===== src/rtl/mem_wb_stage_if.sv =====
// Data-memory request/acknowledge bus between the MEM/WB stage (master) and data memory (slave).
interface mem_wb_stage_if #(
  parameter int ADDR_W = 32,
  parameter int WORD_W = 32
);
  logic              req;
  logic              we;
  logic [ADDR_W-1:0] addr;
  logic [WORD_W-1:0] wdata;
  logic [3:0]        be;
  logic              ack;
  logic [WORD_W-1:0] rdata;

  modport master (
    output req, we, addr, wdata, be,
    input  ack, rdata
  );

  modport slave (
    input  req, we, addr, wdata, be,
    output ack, rdata
  );
endinterface


===== src/rtl/mem_wb_stage.sv =====
// Memory-access + writeback pipeline stage: latches the EX result, runs one load/store on the
// req/ack data bus while stalling the front end, then formats load data for the register file.
module mem_wb_stage #(
  parameter int ADDR_W     = 32,
  parameter int WORD_W     = 32,
  parameter int REG_IDX_W  = 5,
  parameter int MEM_OP_W   = 4,
  parameter int DEST_SRC_W = 2
) (
  input  logic                  clk,
  input  logic                  aresetn,
  input  logic                  clr,
  input  logic [ADDR_W-1:0]     i_pc,
  input  logic [WORD_W-1:0]     i_alu_eval,
  input  logic [WORD_W-1:0]     i_store_data,
  input  logic [MEM_OP_W-1:0]   i_mem_op,
  input  logic [DEST_SRC_W-1:0] i_dest_src,
  input  logic [REG_IDX_W-1:0]  i_dest_reg,
  mem_wb_stage_if.master        dmem,
  output logic                  o_stall,
  output logic                  o_misaligned,
  output logic [ADDR_W-1:0]     o_pc,
  output logic                  o_wb_dest_en,
  output logic [REG_IDX_W-1:0]  o_wb_dest_reg,
  output logic [WORD_W-1:0]     o_wb_dest_data,
  output logic [REG_IDX_W-1:0]  o_me_dest_reg,
  output logic [DEST_SRC_W-1:0] o_me_dest_src,
  output logic [WORD_W-1:0]     o_me_mem_read
);

  localparam logic [MEM_OP_W-1:0] OP_NONE = MEM_OP_W'(0);
  localparam logic [MEM_OP_W-1:0] OP_LB   = MEM_OP_W'(1);
  localparam logic [MEM_OP_W-1:0] OP_LH   = MEM_OP_W'(2);
  localparam logic [MEM_OP_W-1:0] OP_LW   = MEM_OP_W'(3);
  localparam logic [MEM_OP_W-1:0] OP_LBU  = MEM_OP_W'(4);
  localparam logic [MEM_OP_W-1:0] OP_LHU  = MEM_OP_W'(5);
  localparam logic [MEM_OP_W-1:0] OP_SB   = MEM_OP_W'(8);
  localparam logic [MEM_OP_W-1:0] OP_SH   = MEM_OP_W'(9);
  localparam logic [MEM_OP_W-1:0] OP_SW   = MEM_OP_W'(10);

  localparam logic [DEST_SRC_W-1:0] SRC_NONE = DEST_SRC_W'(0);
  localparam logic [DEST_SRC_W-1:0] SRC_ALU  = DEST_SRC_W'(1);

  typedef enum logic [1:0] {
    IDLE = 2'd0,
    REQ  = 2'd1,
    RESP = 2'd2
  } state_t;

  state_t                state_q, state_d;
  logic [ADDR_W-1:0]     pc_q, pc_d;
  logic [ADDR_W-1:0]     addr_q, addr_d;
  logic [WORD_W-1:0]     sdata_q, sdata_d;
  logic [MEM_OP_W-1:0]   op_q, op_d;
  logic [DEST_SRC_W-1:0] dest_src_q, dest_src_d;
  logic [REG_IDX_W-1:0]  dest_reg_q, dest_reg_d;
  logic [WORD_W-1:0]     load_q, load_d;

  function automatic logic is_load(input logic [MEM_OP_W-1:0] op);
    return (op == OP_LB) || (op == OP_LH) || (op == OP_LW) || (op == OP_LBU) || (op == OP_LHU);
  endfunction

  function automatic logic is_store(input logic [MEM_OP_W-1:0] op);
    return (op == OP_SB) || (op == OP_SH) || (op == OP_SW);
  endfunction

  function automatic logic is_misaligned(input logic [MEM_OP_W-1:0] op, input logic [1:0] lane);
    logic half_op;
    logic word_op;
    half_op = (op == OP_LH) || (op == OP_LHU) || (op == OP_SH);
    word_op = (op == OP_LW) || (op == OP_SW);
    return (half_op && lane[0]) || (word_op && (lane != 2'b00));
  endfunction

  // Lane selection for loads; the word is assumed to be 32 bits wide.
  function automatic logic [WORD_W-1:0] format_load(input logic [MEM_OP_W-1:0] op,
                                                    input logic [1:0]          lane,
                                                    input logic [WORD_W-1:0]   word);
    logic [7:0]  byte_v;
    logic [15:0] half_v;
    logic [WORD_W-1:0] res;
    case (lane)
      2'd0:    byte_v = word[7:0];
      2'd1:    byte_v = word[15:8];
      2'd2:    byte_v = word[23:16];
      default: byte_v = word[31:24];
    endcase
    half_v = lane[1] ? word[31:16] : word[15:0];
    case (op)
      OP_LB:   res = {{24{byte_v[7]}}, byte_v};
      OP_LBU:  res = {24'b0, byte_v};
      OP_LH:   res = {{16{half_v[15]}}, half_v};
      OP_LHU:  res = {16'b0, half_v};
      default: res = word;
    endcase
    return res;
  endfunction

  always_comb begin
    state_d    = state_q;
    pc_d       = pc_q;
    addr_d     = addr_q;
    sdata_d    = sdata_q;
    op_d       = op_q;
    dest_src_d = dest_src_q;
    dest_reg_d = dest_reg_q;
    load_d     = load_q;

    if (state_q == REQ) begin
      if (dmem.ack) begin
        state_d = RESP;
        load_d  = format_load(op_q, addr_q[1:0], dmem.rdata);
      end
    end else if (clr) begin
      state_d    = IDLE;
      pc_d       = '0;
      addr_d     = '0;
      sdata_d    = '0;
      op_d       = OP_NONE;
      dest_src_d = SRC_NONE;
      dest_reg_d = '0;
    end else begin
      pc_d       = i_pc;
      addr_d     = ADDR_W'(i_alu_eval);
      sdata_d    = i_store_data;
      op_d       = i_mem_op;
      dest_src_d = i_dest_src;
      dest_reg_d = i_dest_reg;
      if ((is_load(i_mem_op) || is_store(i_mem_op)) &&
          !is_misaligned(i_mem_op, i_alu_eval[1:0])) begin
        state_d = REQ;
      end else begin
        state_d = IDLE;
      end
    end
  end

  always_ff @(posedge clk or negedge aresetn) begin
    if (!aresetn) begin
      state_q    <= IDLE;
      pc_q       <= '0;
      addr_q     <= '0;
      sdata_q    <= '0;
      op_q       <= OP_NONE;
      dest_src_q <= SRC_NONE;
      dest_reg_q <= '0;
      load_q     <= '0;
    end else begin
      state_q    <= state_d;
      pc_q       <= pc_d;
      addr_q     <= addr_d;
      sdata_q    <= sdata_d;
      op_q       <= op_d;
      dest_src_q <= dest_src_d;
      dest_reg_q <= dest_reg_d;
      load_q     <= load_d;
    end
  end

  // Bus outputs are forced to zero outside REQ so the memory never sees stale requests.
  always_comb begin
    dmem.req   = 1'b0;
    dmem.we    = 1'b0;
    dmem.addr  = '0;
    dmem.wdata = '0;
    dmem.be    = 4'b0000;
    if (state_q == REQ) begin
      dmem.req  = 1'b1;
      dmem.we   = is_store(op_q);
      dmem.addr = {addr_q[ADDR_W-1:2], 2'b00};
      case (op_q)
        OP_SB: begin
          dmem.wdata = {4{sdata_q[7:0]}};
          dmem.be    = 4'b0001 << addr_q[1:0];
        end
        OP_SH: begin
          dmem.wdata = {2{sdata_q[15:0]}};
          dmem.be    = 4'b0011 << addr_q[1:0];
        end
        OP_SW: begin
          dmem.wdata = sdata_q;
          dmem.be    = 4'b1111;
        end
        default: begin
          dmem.wdata = '0;
          dmem.be    = 4'b1111;
        end
      endcase
    end
  end

  assign o_stall      = (state_q == REQ);
  assign o_misaligned = is_misaligned(op_q, addr_q[1:0]);
  assign o_pc         = pc_q;

  assign o_wb_dest_en   = (dest_src_q != SRC_NONE) && (dest_reg_q != '0) && (state_q != REQ) &&
                          !o_misaligned && !is_store(op_q) &&
                          ((dest_src_q == SRC_ALU) || (state_q == RESP));
  assign o_wb_dest_reg  = dest_reg_q;
  assign o_wb_dest_data = (dest_src_q == SRC_ALU) ? WORD_W'(addr_q) : load_q;

  assign o_me_dest_reg  = dest_reg_q;
  assign o_me_dest_src  = dest_src_q;
  assign o_me_mem_read  = load_q;

endmodule

===== src/flat_wrapper.sv =====
// flat-port wrapper written by rule: the top's interface ports become plain ports
module mem_wb_stage_flat 
#(
  parameter int ADDR_W     = 32,
  parameter int WORD_W     = 32,
  parameter int REG_IDX_W  = 5,
  parameter int MEM_OP_W   = 4,
  parameter int DEST_SRC_W = 2
)
  (clk, aresetn, clr, i_pc, i_alu_eval, i_store_data, i_mem_op, i_dest_src, i_dest_reg, o_stall, o_misaligned, o_pc, o_wb_dest_en, o_wb_dest_reg, o_wb_dest_data, o_me_dest_reg, o_me_dest_src, o_me_mem_read, dmem_req, dmem_we, dmem_addr, dmem_wdata, dmem_be, dmem_ack, dmem_rdata);
  mem_wb_stage_if #(.ADDR_W(ADDR_W), .WORD_W(WORD_W)) dmem_i ();
  input  logic clk;
  input  logic aresetn;
  input  logic clr;
  input  logic [ADDR_W-1:0] i_pc;
  input  logic [WORD_W-1:0] i_alu_eval;
  input  logic [WORD_W-1:0] i_store_data;
  input  logic [MEM_OP_W-1:0] i_mem_op;
  input  logic [DEST_SRC_W-1:0] i_dest_src;
  input  logic [REG_IDX_W-1:0] i_dest_reg;
  output logic o_stall;
  output logic o_misaligned;
  output logic [ADDR_W-1:0] o_pc;
  output logic o_wb_dest_en;
  output logic [REG_IDX_W-1:0] o_wb_dest_reg;
  output logic [WORD_W-1:0] o_wb_dest_data;
  output logic [REG_IDX_W-1:0] o_me_dest_reg;
  output logic [DEST_SRC_W-1:0] o_me_dest_src;
  output logic [WORD_W-1:0] o_me_mem_read;
  output wire logic [$bits(dmem_i.req)-1:0] dmem_req;
  output wire logic [$bits(dmem_i.we)-1:0] dmem_we;
  output wire logic [$bits(dmem_i.addr)-1:0] dmem_addr;
  output wire logic [$bits(dmem_i.wdata)-1:0] dmem_wdata;
  output wire logic [$bits(dmem_i.be)-1:0] dmem_be;
  input wire logic [$bits(dmem_i.ack)-1:0] dmem_ack;
  input wire logic [$bits(dmem_i.rdata)-1:0] dmem_rdata;
  assign dmem_req = dmem_i.req;
  assign dmem_we = dmem_i.we;
  assign dmem_addr = dmem_i.addr;
  assign dmem_wdata = dmem_i.wdata;
  assign dmem_be = dmem_i.be;
  assign dmem_i.ack = dmem_ack;
  assign dmem_i.rdata = dmem_rdata;
  mem_wb_stage #(.ADDR_W(ADDR_W), .WORD_W(WORD_W), .REG_IDX_W(REG_IDX_W), .MEM_OP_W(MEM_OP_W), .DEST_SRC_W(DEST_SRC_W)) u_core (.clk(clk), .aresetn(aresetn), .clr(clr), .i_pc(i_pc), .i_alu_eval(i_alu_eval), .i_store_data(i_store_data), .i_mem_op(i_mem_op), .i_dest_src(i_dest_src), .i_dest_reg(i_dest_reg), .dmem(dmem_i), .o_stall(o_stall), .o_misaligned(o_misaligned), .o_pc(o_pc), .o_wb_dest_en(o_wb_dest_en), .o_wb_dest_reg(o_wb_dest_reg), .o_wb_dest_data(o_wb_dest_data), .o_me_dest_reg(o_me_dest_reg), .o_me_dest_src(o_me_dest_src), .o_me_mem_read(o_me_mem_read));
endmodule

===== config.mk =====
export PLATFORM = asap7
export DESIGN_NAME = mem_wb_stage_flat
export DESIGN_NICKNAME = d
export VERILOG_FILES = /design/src/rtl/mem_wb_stage_if.sv /design/src/rtl/mem_wb_stage.sv /design/src/flat_wrapper.sv
export SDC_FILE = /design/constraint.sdc
export NUM_CORES = 1
export LEC_CHECK = 0
export ABC_AREA = 0
export BUFFER_PORTS_ARGS = -buffer_cell BUFx2_ASAP7_75t_R
export CORE_MARGIN = 1
export CORE_UTILIZATION = 45
export CORNER = WC
export DETAILED_ROUTE_END_ITERATION = 12
export PLACE_DENSITY_LB_ADDON = 0.08
export SLEW_MARGIN = 0
export SYNTH_ARGS = -nofsm -noshare
export SYNTH_HDL_FRONTEND = slang
export SYNTH_SLANG_ARGS = --single-unit

===== constraint.sdc =====
# times in ps, capacitances in fF
create_clock -name clk -period 580 [get_ports clk]
set_input_delay 87 -clock clk [delete_from_list [all_inputs] [get_ports clk]]
set_output_delay 87 -clock clk [all_outputs]
set_load 2 [all_outputs]

==> results of run 1 <==
## synthesized netlist by cell type (3+ instances only)
cell and count:
NOR2x1 40, OAI22x1 16, AO21x1 115, AO221x1 4, OA31x2 4, AND2x2 37, OA21x2 42, INVx2 5
BUFx2 83, AOI22x1 32, OR4x1 6, INVx1 111, DFFASRHQNx1 141, NAND2x1 53, OA211x2 6, OA222x2 8
AND3x1 76, BUFx6f 3, OR2x2 10, OR3x1 8, AO32x1 16, AO22x1 4
## what timing repair did
| item | in CTS | in global routing |
|---|---|---|
| gates cloned | 1 | 0 |
| setup endpoints to repair | 76 | 66 |
| setup buffers | 11 | 6 |
| resized for setup | 18 | 17 |
| hold buffers | 57 | 9 |
| hold endpoints to repair | 112 | 9 |
| pin swaps | 2 | 4 |
## layout make-up
class / instances / share of cell area (%)
clock buffers: 20 / 2.41
flip-flops and latches: 141 / 33.9
multi-input cells: 495 / 32.1
clock inverters: 12 / 1.31
well taps: 118 / 2.18
inverters: 117 / 3.39
repair buffers: 430 / 20.7
tie cells: 143 / 3.97
## layer usage
metal,up-vias,GRT usage (%)
M1,3686,-
M2,5495,26.4
M3,740,23.1
M4,186,5.13
M5,0,3.62
M6,0,0
M7,-,0
## worst paths after layout
check	from	end	slack [ps]	depth (start not counted)
min in group asynchronous	aresetn	u_core.addr_q[2]	11	2
max in group asynchronous	aresetn	u_core.o_me_dest_reg[3]	386	3
max reg2reg	u_core.op_q[2]	u_core.o_me_mem_read[4]	81	7
min	dmem_rdata[16]	u_core.o_me_mem_read[16]	7	3
min reg2reg	u_core.o_me_mem_read[17]	u_core.o_me_mem_read[17]	83	1
max	u_core.op_q[1]	dmem_wdata[30]	2	7
## power groups by stage
| stage | Combinational, mW | Sequential, mW | Clock (mW) |
|---|---|---|---|
| floorplan | 0.228 | 0.272 | 0 |
| global placement | 0.328 | 0.277 | 0 |
| detailed placement | 0.328 | 0.278 | 0 |
| CTS | 0.340 | 0.272 | 0.218 |
| global route | 0.358 | 0.275 | 0.226 |
| finish | 0.342 | 0.273 | 0.216 |
## critical path, cell delays in order, from the launching register on
cell	delay (ps)
DFFASRHQNx1	90
BUFx3	37
INVx4	13
OR3x1	66
OR2x6	56
OA222x2	54
NOR2x1	17
BUFx3	33
## stage by stage
step / util, % / hold WS, ps / cell area (um2) / std cells
floorplan: - / 58.8 / 122 / 983
global placement: 56.7 / 83.7 / 144 / 1360
detailed placement: 56.7 / 83.8 / 144 / 1360
CTS: 61.3 / 1.63 / 156 / 1461
global route: 61.8 / 0.0943 / 157 / 1476
finish: 61.8 / 7.35 / 157 / 1476
## logic make-up after synthesis
family | synth area share [%]
DFF | 46.3
and+or+nand+nor | 17.9
adders and majority gates | 0.114
xor gates and xnor gates | 0.278
buffers and inverters | 10.3
AOI/OAI and AO/OA | 25.0
other | 0.0758
==> summary.md, run 1 <==
| Metric | Value |
|---|---|
| Outcome | finished, final reports clean |
| Maxcap violations | 0 |
| Area grow syn2layout | 36.4% |
| Area share of the largest cell type after synthesis | 46.3% |
| Share of cells above drive strength 1 | 43.2% |
| Switching Power | 0.310 mW |
| Pre-CTS setup slack | 53.9 ps |
| Critical Path RT | 493 ps |
| DRT Pass-1 Iters | 4 |
| PnR worst setup slack | 2.48 ps |
| Antenna cell count | 0 |
| Total grt overflow | 0 |
| Syn_area_per_cell | 0.137 um2 |
| Final Wtd Congestion | 0.578 |
| Number of core rows | 59 |
| Register area share after synthesis | 46.3% |
| Multi-input logic area | 50.5 um2 |
| Drt total wl | 3300 um |
| RSZ-0062 raised after global routing | true |
| Clock share of power | 26.0% |
| Per-cell routed wire length | 2.24 um |
| Crit path capture type | primary output |
| Most frequent cells in the layout | BUFx2 (403), DFFASRHQNx1 (141), TIEHIx1 (141) |
| Area of the core | 255 um2 |
| Slew margin rel. | 30.5% |
| Achievable Freq | 1730 MHz |
| Number of synthesized register bits | 141 |
| Clock slew seen by the registers of the worst setup and hold paths | 23 ps |
| Synth Warn # | 1 |
| CTS tree | done |
| Number of setup violations in the final report | 0 |
| Layout fillers | 1507 |
| Area leader, netlist | DFFASRHQNx1 |
| Setup TNS | 0 ps |
| Global-route wire length before repair | 4850 um |
| M3 WL | 1580 um |
| Post-route ant nets | 0 |
| Clock skew | 7.69 ps |
| Vias in the first global route | 9152 |
| Iter 0 DRT Violations | 282 |
| Leading cell type in the layout, fill and taps excluded | BUFx2 |
| Worst vdd ir | 2560 uV |
| Top cells by area, synth | DFFASRHQNx1 (46%), AO21x1 (8.7%), AND3x1 (5.8%) |
| Worst Tran Pin Value | 222 ps |
| FFs w/ async S/R, synth | 100% |
| Part of the cycle the worst path needs | 99.6% |
| Comb power frac | 41.2% |
| Clock Latency Late Sink | 123 ps |
| Arr. time, crit path | 491 ps |
| Sequential Power Share | 32.8% |
| CTS Buffer Depth | 2 |
| I/O Pins | 324 |
| Netlist cell types | 38 |
| M2 WL | 1160 um |
| Nets | 1488 |
| Die area | 325 um2 |
| Total CTS buffers | 17 |
| Clock sink count | 141 |
| Top layer in use | M5 |
| Slew Viols, Final | 0 |
| Crit path time final | 578 ps |
| Post-DP HPWL | 2360 um |
| Leakage power | 1630 nW |
| Syn Inst Count | 842 |
| Via count | 10100 |
| Crit path kind | reg -> out |
| Port Buffers | 321 |
| Min-Delay Path Class | in -> reg |
| PnR Total Power | 0.831 mW |
| CTS Root Cell | BUFx4 |
| H-tree level count | 4 |
| Final hold vios | 0 |
| Crit path launch type | register |
| Die Wd | 18.0 um |
| Die Span Y | 18.0 um |
| Initial Util | 45.3% |
| Post-Syn Area | 115 um2 |
| Global Route Usage Sum | 11.8% |
| Top FF cell, synth | DFFASRHQNx1 |
| DR vias/cell | 6.85 |
| Storage cell area | 53.5 um2 |
| Power density cells | 5280 nW/um2 |
| DRC | 0 |
| CP Max Fanout | 8 |
| Pin count of the biggest net entering global routing | 94 |
| Sw Share | 37.3% |
| Internal | 0.519 mW |
| DR WL M4 | 409 um |
(Power assumes the default switching activity.)
==> run 2, diff against run 1 <==
--- a/config.mk
+++ b/config.mk
@@ -12,6 +12,7 @@
 export CORNER = WC
 export DETAILED_ROUTE_END_ITERATION = 12
 export PLACE_DENSITY_LB_ADDON = 0.08
+export RECOVER_POWER = 100
 export SLEW_MARGIN = 0
 export SYNTH_ARGS = -nofsm -noshare
 export SYNTH_HDL_FRONTEND = slang
==> run 2 against run 1 <==
Effect of this change:
- the run now ends with slew limit unresolved
- first-iteration DRC count unchanged
- clock power about the same
- clock skew is the same
- register-to-register slack about the same
- non-clock buffer count is the same
- routed wire length hardly changed
- power about the same
- highest routed layer unchanged
- cell count did not move
==> summary.md, run 2 (same netlist as run 1, synthesis figures left out) <==
| Metric | Value |
|---|---|
| Outcome | complete, but fails checks |
| Failing checks | slew limit |
| CTS Buffer Depth | 2 (unchanged) |
| Part of the cycle the worst path needs | 99.6% (unchanged) |
| Share of cells above drive strength 1 | 43.2% (unchanged) |
| Storage cell area | 53.5 um2 (unchanged) |
| M3 WL | 1570 um (about the same) |
| Global Route Usage Sum | 11.8% (unchanged) |
| Area grow syn2layout | 36.2% |
| Port Buffers | 321 (unchanged) |
| Antenna cell count | 0 (unchanged) |
| RSZ-0062 raised after global routing | true |
| Crit path capture type | primary output |
| Sw Share | 37.3% (about the same) |
| CP Max Fanout | 8 (unchanged) |
| DR vias/cell | 6.85 (about the same) |
| Crit path kind | reg -> out |
| Power density cells | 5280 nW/um2 (+0.11%) |
| Sequential Power Share | 32.8% (about the same) |
| DR WL M4 | 409 um (unchanged) |
| Drt total wl | 3300 um (about the same) |
| H-tree level count | 4 (unchanged) |
| Total CTS buffers | 17 (unchanged) |
| Nets | 1488 (unchanged) |
| DRC | 0 (unchanged) |
| Setup TNS | 0 ps (unchanged) |
| Slew margin rel. | -76.9% (-110 points) |
| Switching Power | 0.310 mW (about the same) |
| Via count | 10100 (-0.0099%) |
| Die area | 325 um2 (unchanged) |
| Number of setup violations in the final report | 0 (unchanged) |
| Post-DP HPWL | 2360 um (unchanged) |
| Most frequent cells in the layout | BUFx2 (406), DFFASRHQNx1 (141), TIEHIx1 (141) |
| Leakage power | 1620 nW (-0.30%) |
| Iter 0 DRT Violations | 282 (unchanged) |
| Comb power frac | 41.2% (about the same) |
| Min-Delay Path Class | in -> reg |
| Die Span Y | 18.0 um (unchanged) |
| Worst Tran Pin Value | 566 ps (+344 ps) |
| Clock slew seen by the registers of the worst setup and hold paths | 23 ps (about the same) |
| Clock share of power | 26.0% (about the same) |
| DRT Pass-1 Iters | 4 (unchanged) |
| Maxcap violations | 0 (unchanged) |
| Layout fillers | 1511 (+0.27%) |
| CTS Root Cell | BUFx4 |
| Critical Path RT | 493 ps (about the same) |
| Final worst hold slack | 7.35 ps (unchanged) |
| Total grt overflow | 0 (unchanged) |
| Pin count of the biggest net entering global routing | 94 (unchanged) |
| CTS tree | done |
| Reg-to-Reg Start | u_core.op_q[2] |
| Initial Util | 45.3% (unchanged) |
| Leading cell type in the layout, fill and taps excluded | BUFx2 |
| Arr. time, crit path | 491 ps (about the same) |
| Worst vdd ir | 2560 uV (about the same) |
| Vias in the first global route | 9152 (unchanged) |
| Multi-input logic area | 50.5 um2 (unchanged) |
| Worst hold start | dmem_rdata[16] |
| Final Wtd Congestion | 0.578 (unchanged) |
| Internal | 0.519 mW (about the same) |
| Top layer in use | M5 |
| I/O Pins | 324 (unchanged) |
| Clock sink count | 141 (unchanged) |
| Achievable Freq | 1730 MHz (unchanged) |
| Area of the core | 255 um2 (unchanged) |
| Clock Latency Late Sink | 123 ps (about the same) |
| CP Launch Point | u_core.op_q[1] |
| Post-route ant nets | 0 (unchanged) |
| Slew Viols, Final | 83 (+83) |
| Crit path time final | 578 ps (unchanged) |
| Crit path launch type | register |
| Die Wd | 18.0 um (unchanged) |
| Clock skew | 7.69 ps (unchanged) |
| Number of core rows | 59 (unchanged) |
| Per-cell routed wire length | 2.24 um (about the same) |
| M2 WL | 1160 um (unchanged) |
| Final hold vios | 0 (unchanged) |
| Global-route wire length before repair | 4850 um (unchanged) |
[run 2: cell types whose count changed in the layout (fill, tap and decap cells not counted)]
cell    previous run  this run
BUFx2            403       406
BUFx5              1         0
BUFx6f             8         6
[run 2: stage by stage]
step                      cell area [um2]  power, mW  instances  setup slack (ps)  utilization [%]
after floorplan                       122      0.500        983              66.0                -
after global placement                144      0.605       1360              58.6             56.7
after detailed placement              144      0.606       1360              53.9             56.7
after CTS                             156      0.831       1461            -0.985             61.3
after global routing                  157      0.859       1476             -16.1             61.8
final                                 157      0.831       1476              2.48             61.8
[run 2: worst paths after layout]
check,cells past startpoint,to,slack (ps)
worst max-delay path,7,dmem_wdata[30],2
worst min-delay path,3,u_core.o_me_mem_read[16],7
worst max register to register,7,u_core.o_me_mem_read[4],81
worst min register to register,1,u_core.o_me_mem_read[17],83
max in group asynchronous,3,u_core.o_pc[15],128
min in group asynchronous,2,u_core.addr_q[2],119
[run 2: critical path: stages (launching register included)]
cell	delay (ps)
DFFASRHQNx1	90
BUFx3	37
INVx4	13
OR3x1	66
OR2x6	56
OA222x2	54
NOR2x1	17
BUFx3	33
[run 2: repair_timing]
item	4_1_cts	5_1_grt
pin swaps	2	4
resized for setup	18	17
setup endpoints to repair	76	66
hold endpoints to repair	112	9
cloned	1	0
setup buffers	11	6
hold buffers	57	9
[run 2: cell type report]
| type | count | share of cell area [%] |
|---|---|---|
| inverters | 117 | 3.39 |
| tie cells | 143 | 3.98 |
| clock buffers | 20 | 2.41 |
| flip-flops and latches | 141 | 34.0 |
| multi-input cells | 495 | 32.1 |
| repair buffers | 430 | 20.6 |
| clock inverters | 12 | 1.32 |
| well taps | 118 | 2.19 |
[run 2: routing by layer]
layer,vias up,GRT usage [%]
M1,3686,-
M4,186,5.13
M7,-,0
M2,5494,26.4
M5,0,3.62
M6,0,0
M3,740,23.1
[run 2: power by group through the flow]
stage / clock (mW) / combinational (mW) / sequential [mW]
2_1_floorplan: 0 / 0.228 / 0.272
3_3_place_gp: 0 / 0.328 / 0.277
3_5_place_dp: 0 / 0.328 / 0.278
4_1_cts: 0.218 / 0.340 / 0.272
5_1_grt: 0.226 / 0.358 / 0.275
6_report: 0.216 / 0.342 / 0.273
==> run 3, diff against run 2 <==
--- a/config.mk
+++ b/config.mk
@@ -6,7 +6,7 @@
 export NUM_CORES = 1
 export LEC_CHECK = 0
 export ABC_AREA = 0
-export BUFFER_PORTS_ARGS = -buffer_cell BUFx2_ASAP7_75t_R
+export BUFFER_PORTS_ARGS = -buffer_cell BUFx4_ASAP7_75t_R
 export CORE_MARGIN = 1
 export CORE_UTILIZATION = 45
 export CORNER = WC
==> run 3 against run 2 <==
Effect of this change:
- the run still ends with slew limit unresolved
- global-route usage decreased by 0.33 points
- cell area grew 4.8%
- cell count fell by 1.1%
- clock skew increased by 0.30 ps
- hold slack worse by 1.0 ps
- clock power down 6%
- non-clock buffer count shrank 15
- first-iteration DRC count decreased by 23%
- register-to-register slack got worse by 25 ps
- critical path type unchanged
- largest cell class unchanged
- largest power group unchanged
==> summary.md, run 3 (same netlist as run 1, synthesis figures left out) <==
| Metric | Value |
|---|---|
| Nets | 1473 (-1.0%) |
| Reg2reg end | u_core.o_me_mem_read[14] |
| I/O Pins | 324 (unchanged) |
| Clock skew | 7.99 ps (+0.298 ps) |
| Iter 0 DRT Violations | 216 (-23%) |
| Via count | 9970 (-1.3%) |
| Worst vdd ir | 2900 uV (+13%) |
| Cell Chain, Critical Path | INVx2, NAND2x2, BUFx5, NOR2x1, BUFx4 |
| Per-cell routed wire length | 2.20 um (-1.4%) |
| CTS tree | done |
| Global-route wire length before repair | 4730 um (-2.5%) |
| Most frequent cells in the layout | BUFx4 (303), DFFASRHQNx1 (141), TIEHIx1 (141) |
| Hold depth | 2 (-1) |
| Layout fillers | 1455 (-3.7%) |
| Die area | 325 um2 (unchanged) |
| Port Buffers | 321 (unchanged) |
| Slew margin rel. | -74.3% (+2.6 points) |
| Total grt overflow | 0 (unchanged) |
| Crit path launch type | register |
| Pin count of the biggest net entering global routing | 76 (-19%) |
| Maxcap violations | 0 (unchanged) |
| Critical Path RT | 493 ps (about the same) |
| Reg-to-Reg Start | u_core.op_q[2] |
| Worst hold start | i_alu_eval[20] |
| Number of core rows | 59 (unchanged) |
| Total CTS buffers | 17 (unchanged) |
| Final worst hold slack | 6.34 ps (-1.01 ps) |
| Achievable Freq | 1740 MHz (+0.38%) |
| Die Span Y | 18.0 um (unchanged) |
| Worst path slowest cell | DFFASRHQNx1 |
| Drt total wl | 3220 um (-2.5%) |
| Part of the cycle the worst path needs | 99.2% (-0.38 points) |
| Leading cell type in the layout, fill and taps excluded | BUFx4 |
| Max incr delay on CP | 97 ps (+7 ps) |
| Number of setup violations in the final report | 0 (unchanged) |
| Min-Delay Path Class | in -> reg |
| Finished Cell Area | 165 um2 (+4.8%) |
| Post-route ant nets | 0 (unchanged) |
| Initial Util | 45.3% (unchanged) |
| Crit path capture type | primary output |
| H-tree level count | 4 (unchanged) |
| Global Route Usage Sum | 11.5% (-0.33 points) |
| Flop-to-flop setup slack | 56 ps (-25 ps) |
| Die Wd | 18.0 um (unchanged) |
| Crit path kind | reg -> out |
| Cell family with most CP delay | buffers and inverters |
| Final Core Density | 64.7% (+2.9 points) |
| Slew Viols, Final | 76 (-8.4%) |
| Buffers & Inverters on Critical Path | 3 (unchanged) |
| Clock Latency Late Sink | 122 ps (about the same) |
| RSZ-0062 raised after global routing | true |
| CP Depth | 5 (-2) |
| Power density cells | 5230 nW/um2 (-0.91%) |
| Antenna cell count | 0 (unchanged) |
| Worst r2r path cells | 8 (+1) |
| CTS Root Cell | BUFx4 |
| Failing checks | slew limit |
| Final hold vios | 0 (unchanged) |
| Crit path time final | 575 ps (-2.21 ps) |
| DRT Pass-1 Iters | 4 (unchanged) |
| Leakage power | 1940 nW (+20%) |
| Hold endpoint | u_core.addr_q[20] |
| Worst Tran Pin Value | 558 ps (-8.40 ps) |
| Arr. time, crit path | 488 ps (-2 ps) |
| Post-DP HPWL | 2350 um (-0.63%) |
| Area grow syn2layout | 42.7% |
| DP Area | 154 um2 (+6.4%) |
| DR vias/cell | 6.83 (-0.26%) |
| Clock slew seen by the registers of the worst setup and hold paths | 23 ps (about the same) |
| Final Wtd Congestion | 0.573 (-0.90%) |
| Outcome | complete, but fails checks |
| Area of the core | 255 um2 (unchanged) |
| CTS Buffer Depth | 2 (unchanged) |
| DRC | 0 (unchanged) |
| Clock sink count | 141 (unchanged) |
| CP Max Fanout | 37 (+29) |
| Vias in the first global route | 8895 (-2.8%) |
| Setup TNS | 0 ps (unchanged) |
| Share of cells above drive strength 1 | 42.5% (-0.68 points) |
-- run 3: cell types whose count changed in the layout (fill, tap and decap cells not counted), sizes merged --
cell and change:
INV +5, BUF -16, OR2 -1, CKINVDC -4
-- run 3: per-layer routing --
| metal | wire [um] | vias up | GRT usage, % |
|---|---|---|---|
| M1 | - | 3654 | - |
| M3 | 1520 | 754 | 21.9 |
| M6 | 0 | 2 | 0 |
| M5 | 164 | 4 | 3.96 |
| M4 | 435 | 188 | 5.69 |
| M7 | 0 | - | 0 |
| M2 | 1100 | 5368 | 25.2 |
-- run 3: per-stage QoR --
stage | std cells | worst slack (ps) | power [mW]
6_report | 1460 | 4.69 | 0.862
5_1_grt | 1460 | -14.6 | 0.892
4_1_cts | 1406 | -0.249 | 0.859
3_5_place_dp | 1360 | 66.1 | 0.651
3_3_place_gp | 1360 | 71.3 | 0.649
2_1_floorplan | 983 | 66.0 | 0.500
-- run 3: how the worst max path moves through the flow --
stage,start,endpoint,slack (ps)
finish,u_core.state_q[0],dmem_addr[27],5
floorplan,u_core.op_q[1],dmem_wdata[30],66
CTS,u_core.op_q[1],dmem_wdata[17],-0.2
global route,u_core.state_q[0],dmem_addr[9],-15
detailed placement,u_core.op_q[0],dmem_wdata[27],66
global placement,u_core.op_q[0],dmem_wdata[27],71
-- run 3: where the power goes --
part / internal (mW) / leakage (nW) / switching [mW]
clock network: 0.110 / 92.2 / 0.0946
logic: 0.206 / 1530 / 0.178
registers: 0.242 / 318 / 0.0302
-- run 3: area by class of cell --
cell class                      instances  area [um2]  area share (%)
Sequential cell                       141        53.5            32.4
Multi-Input combinational cell        494        50.2            30.5
Timing Repair Buffer                  415        41.2            25.0
Tie cell                              143        6.25            3.80
Inverter                              117        5.38            3.26
Clock buffer                           19        3.62            2.19
Tap cell                              118        3.44            2.09
Clock inverter                         12        1.11           0.672
Timing Repair inverter                  1      0.0875          0.0531
-- run 3: repair_timing --
item / CTS / global route
setup endpoints to repair: 102 / 98
gates cloned: 1 / 1
hold buffers: 2 / 43
gates resized for setup: 29 / 41
setup buffers: 12 / 10
hold endpoints to repair: 61 / 43
pin swaps: 10 / 27
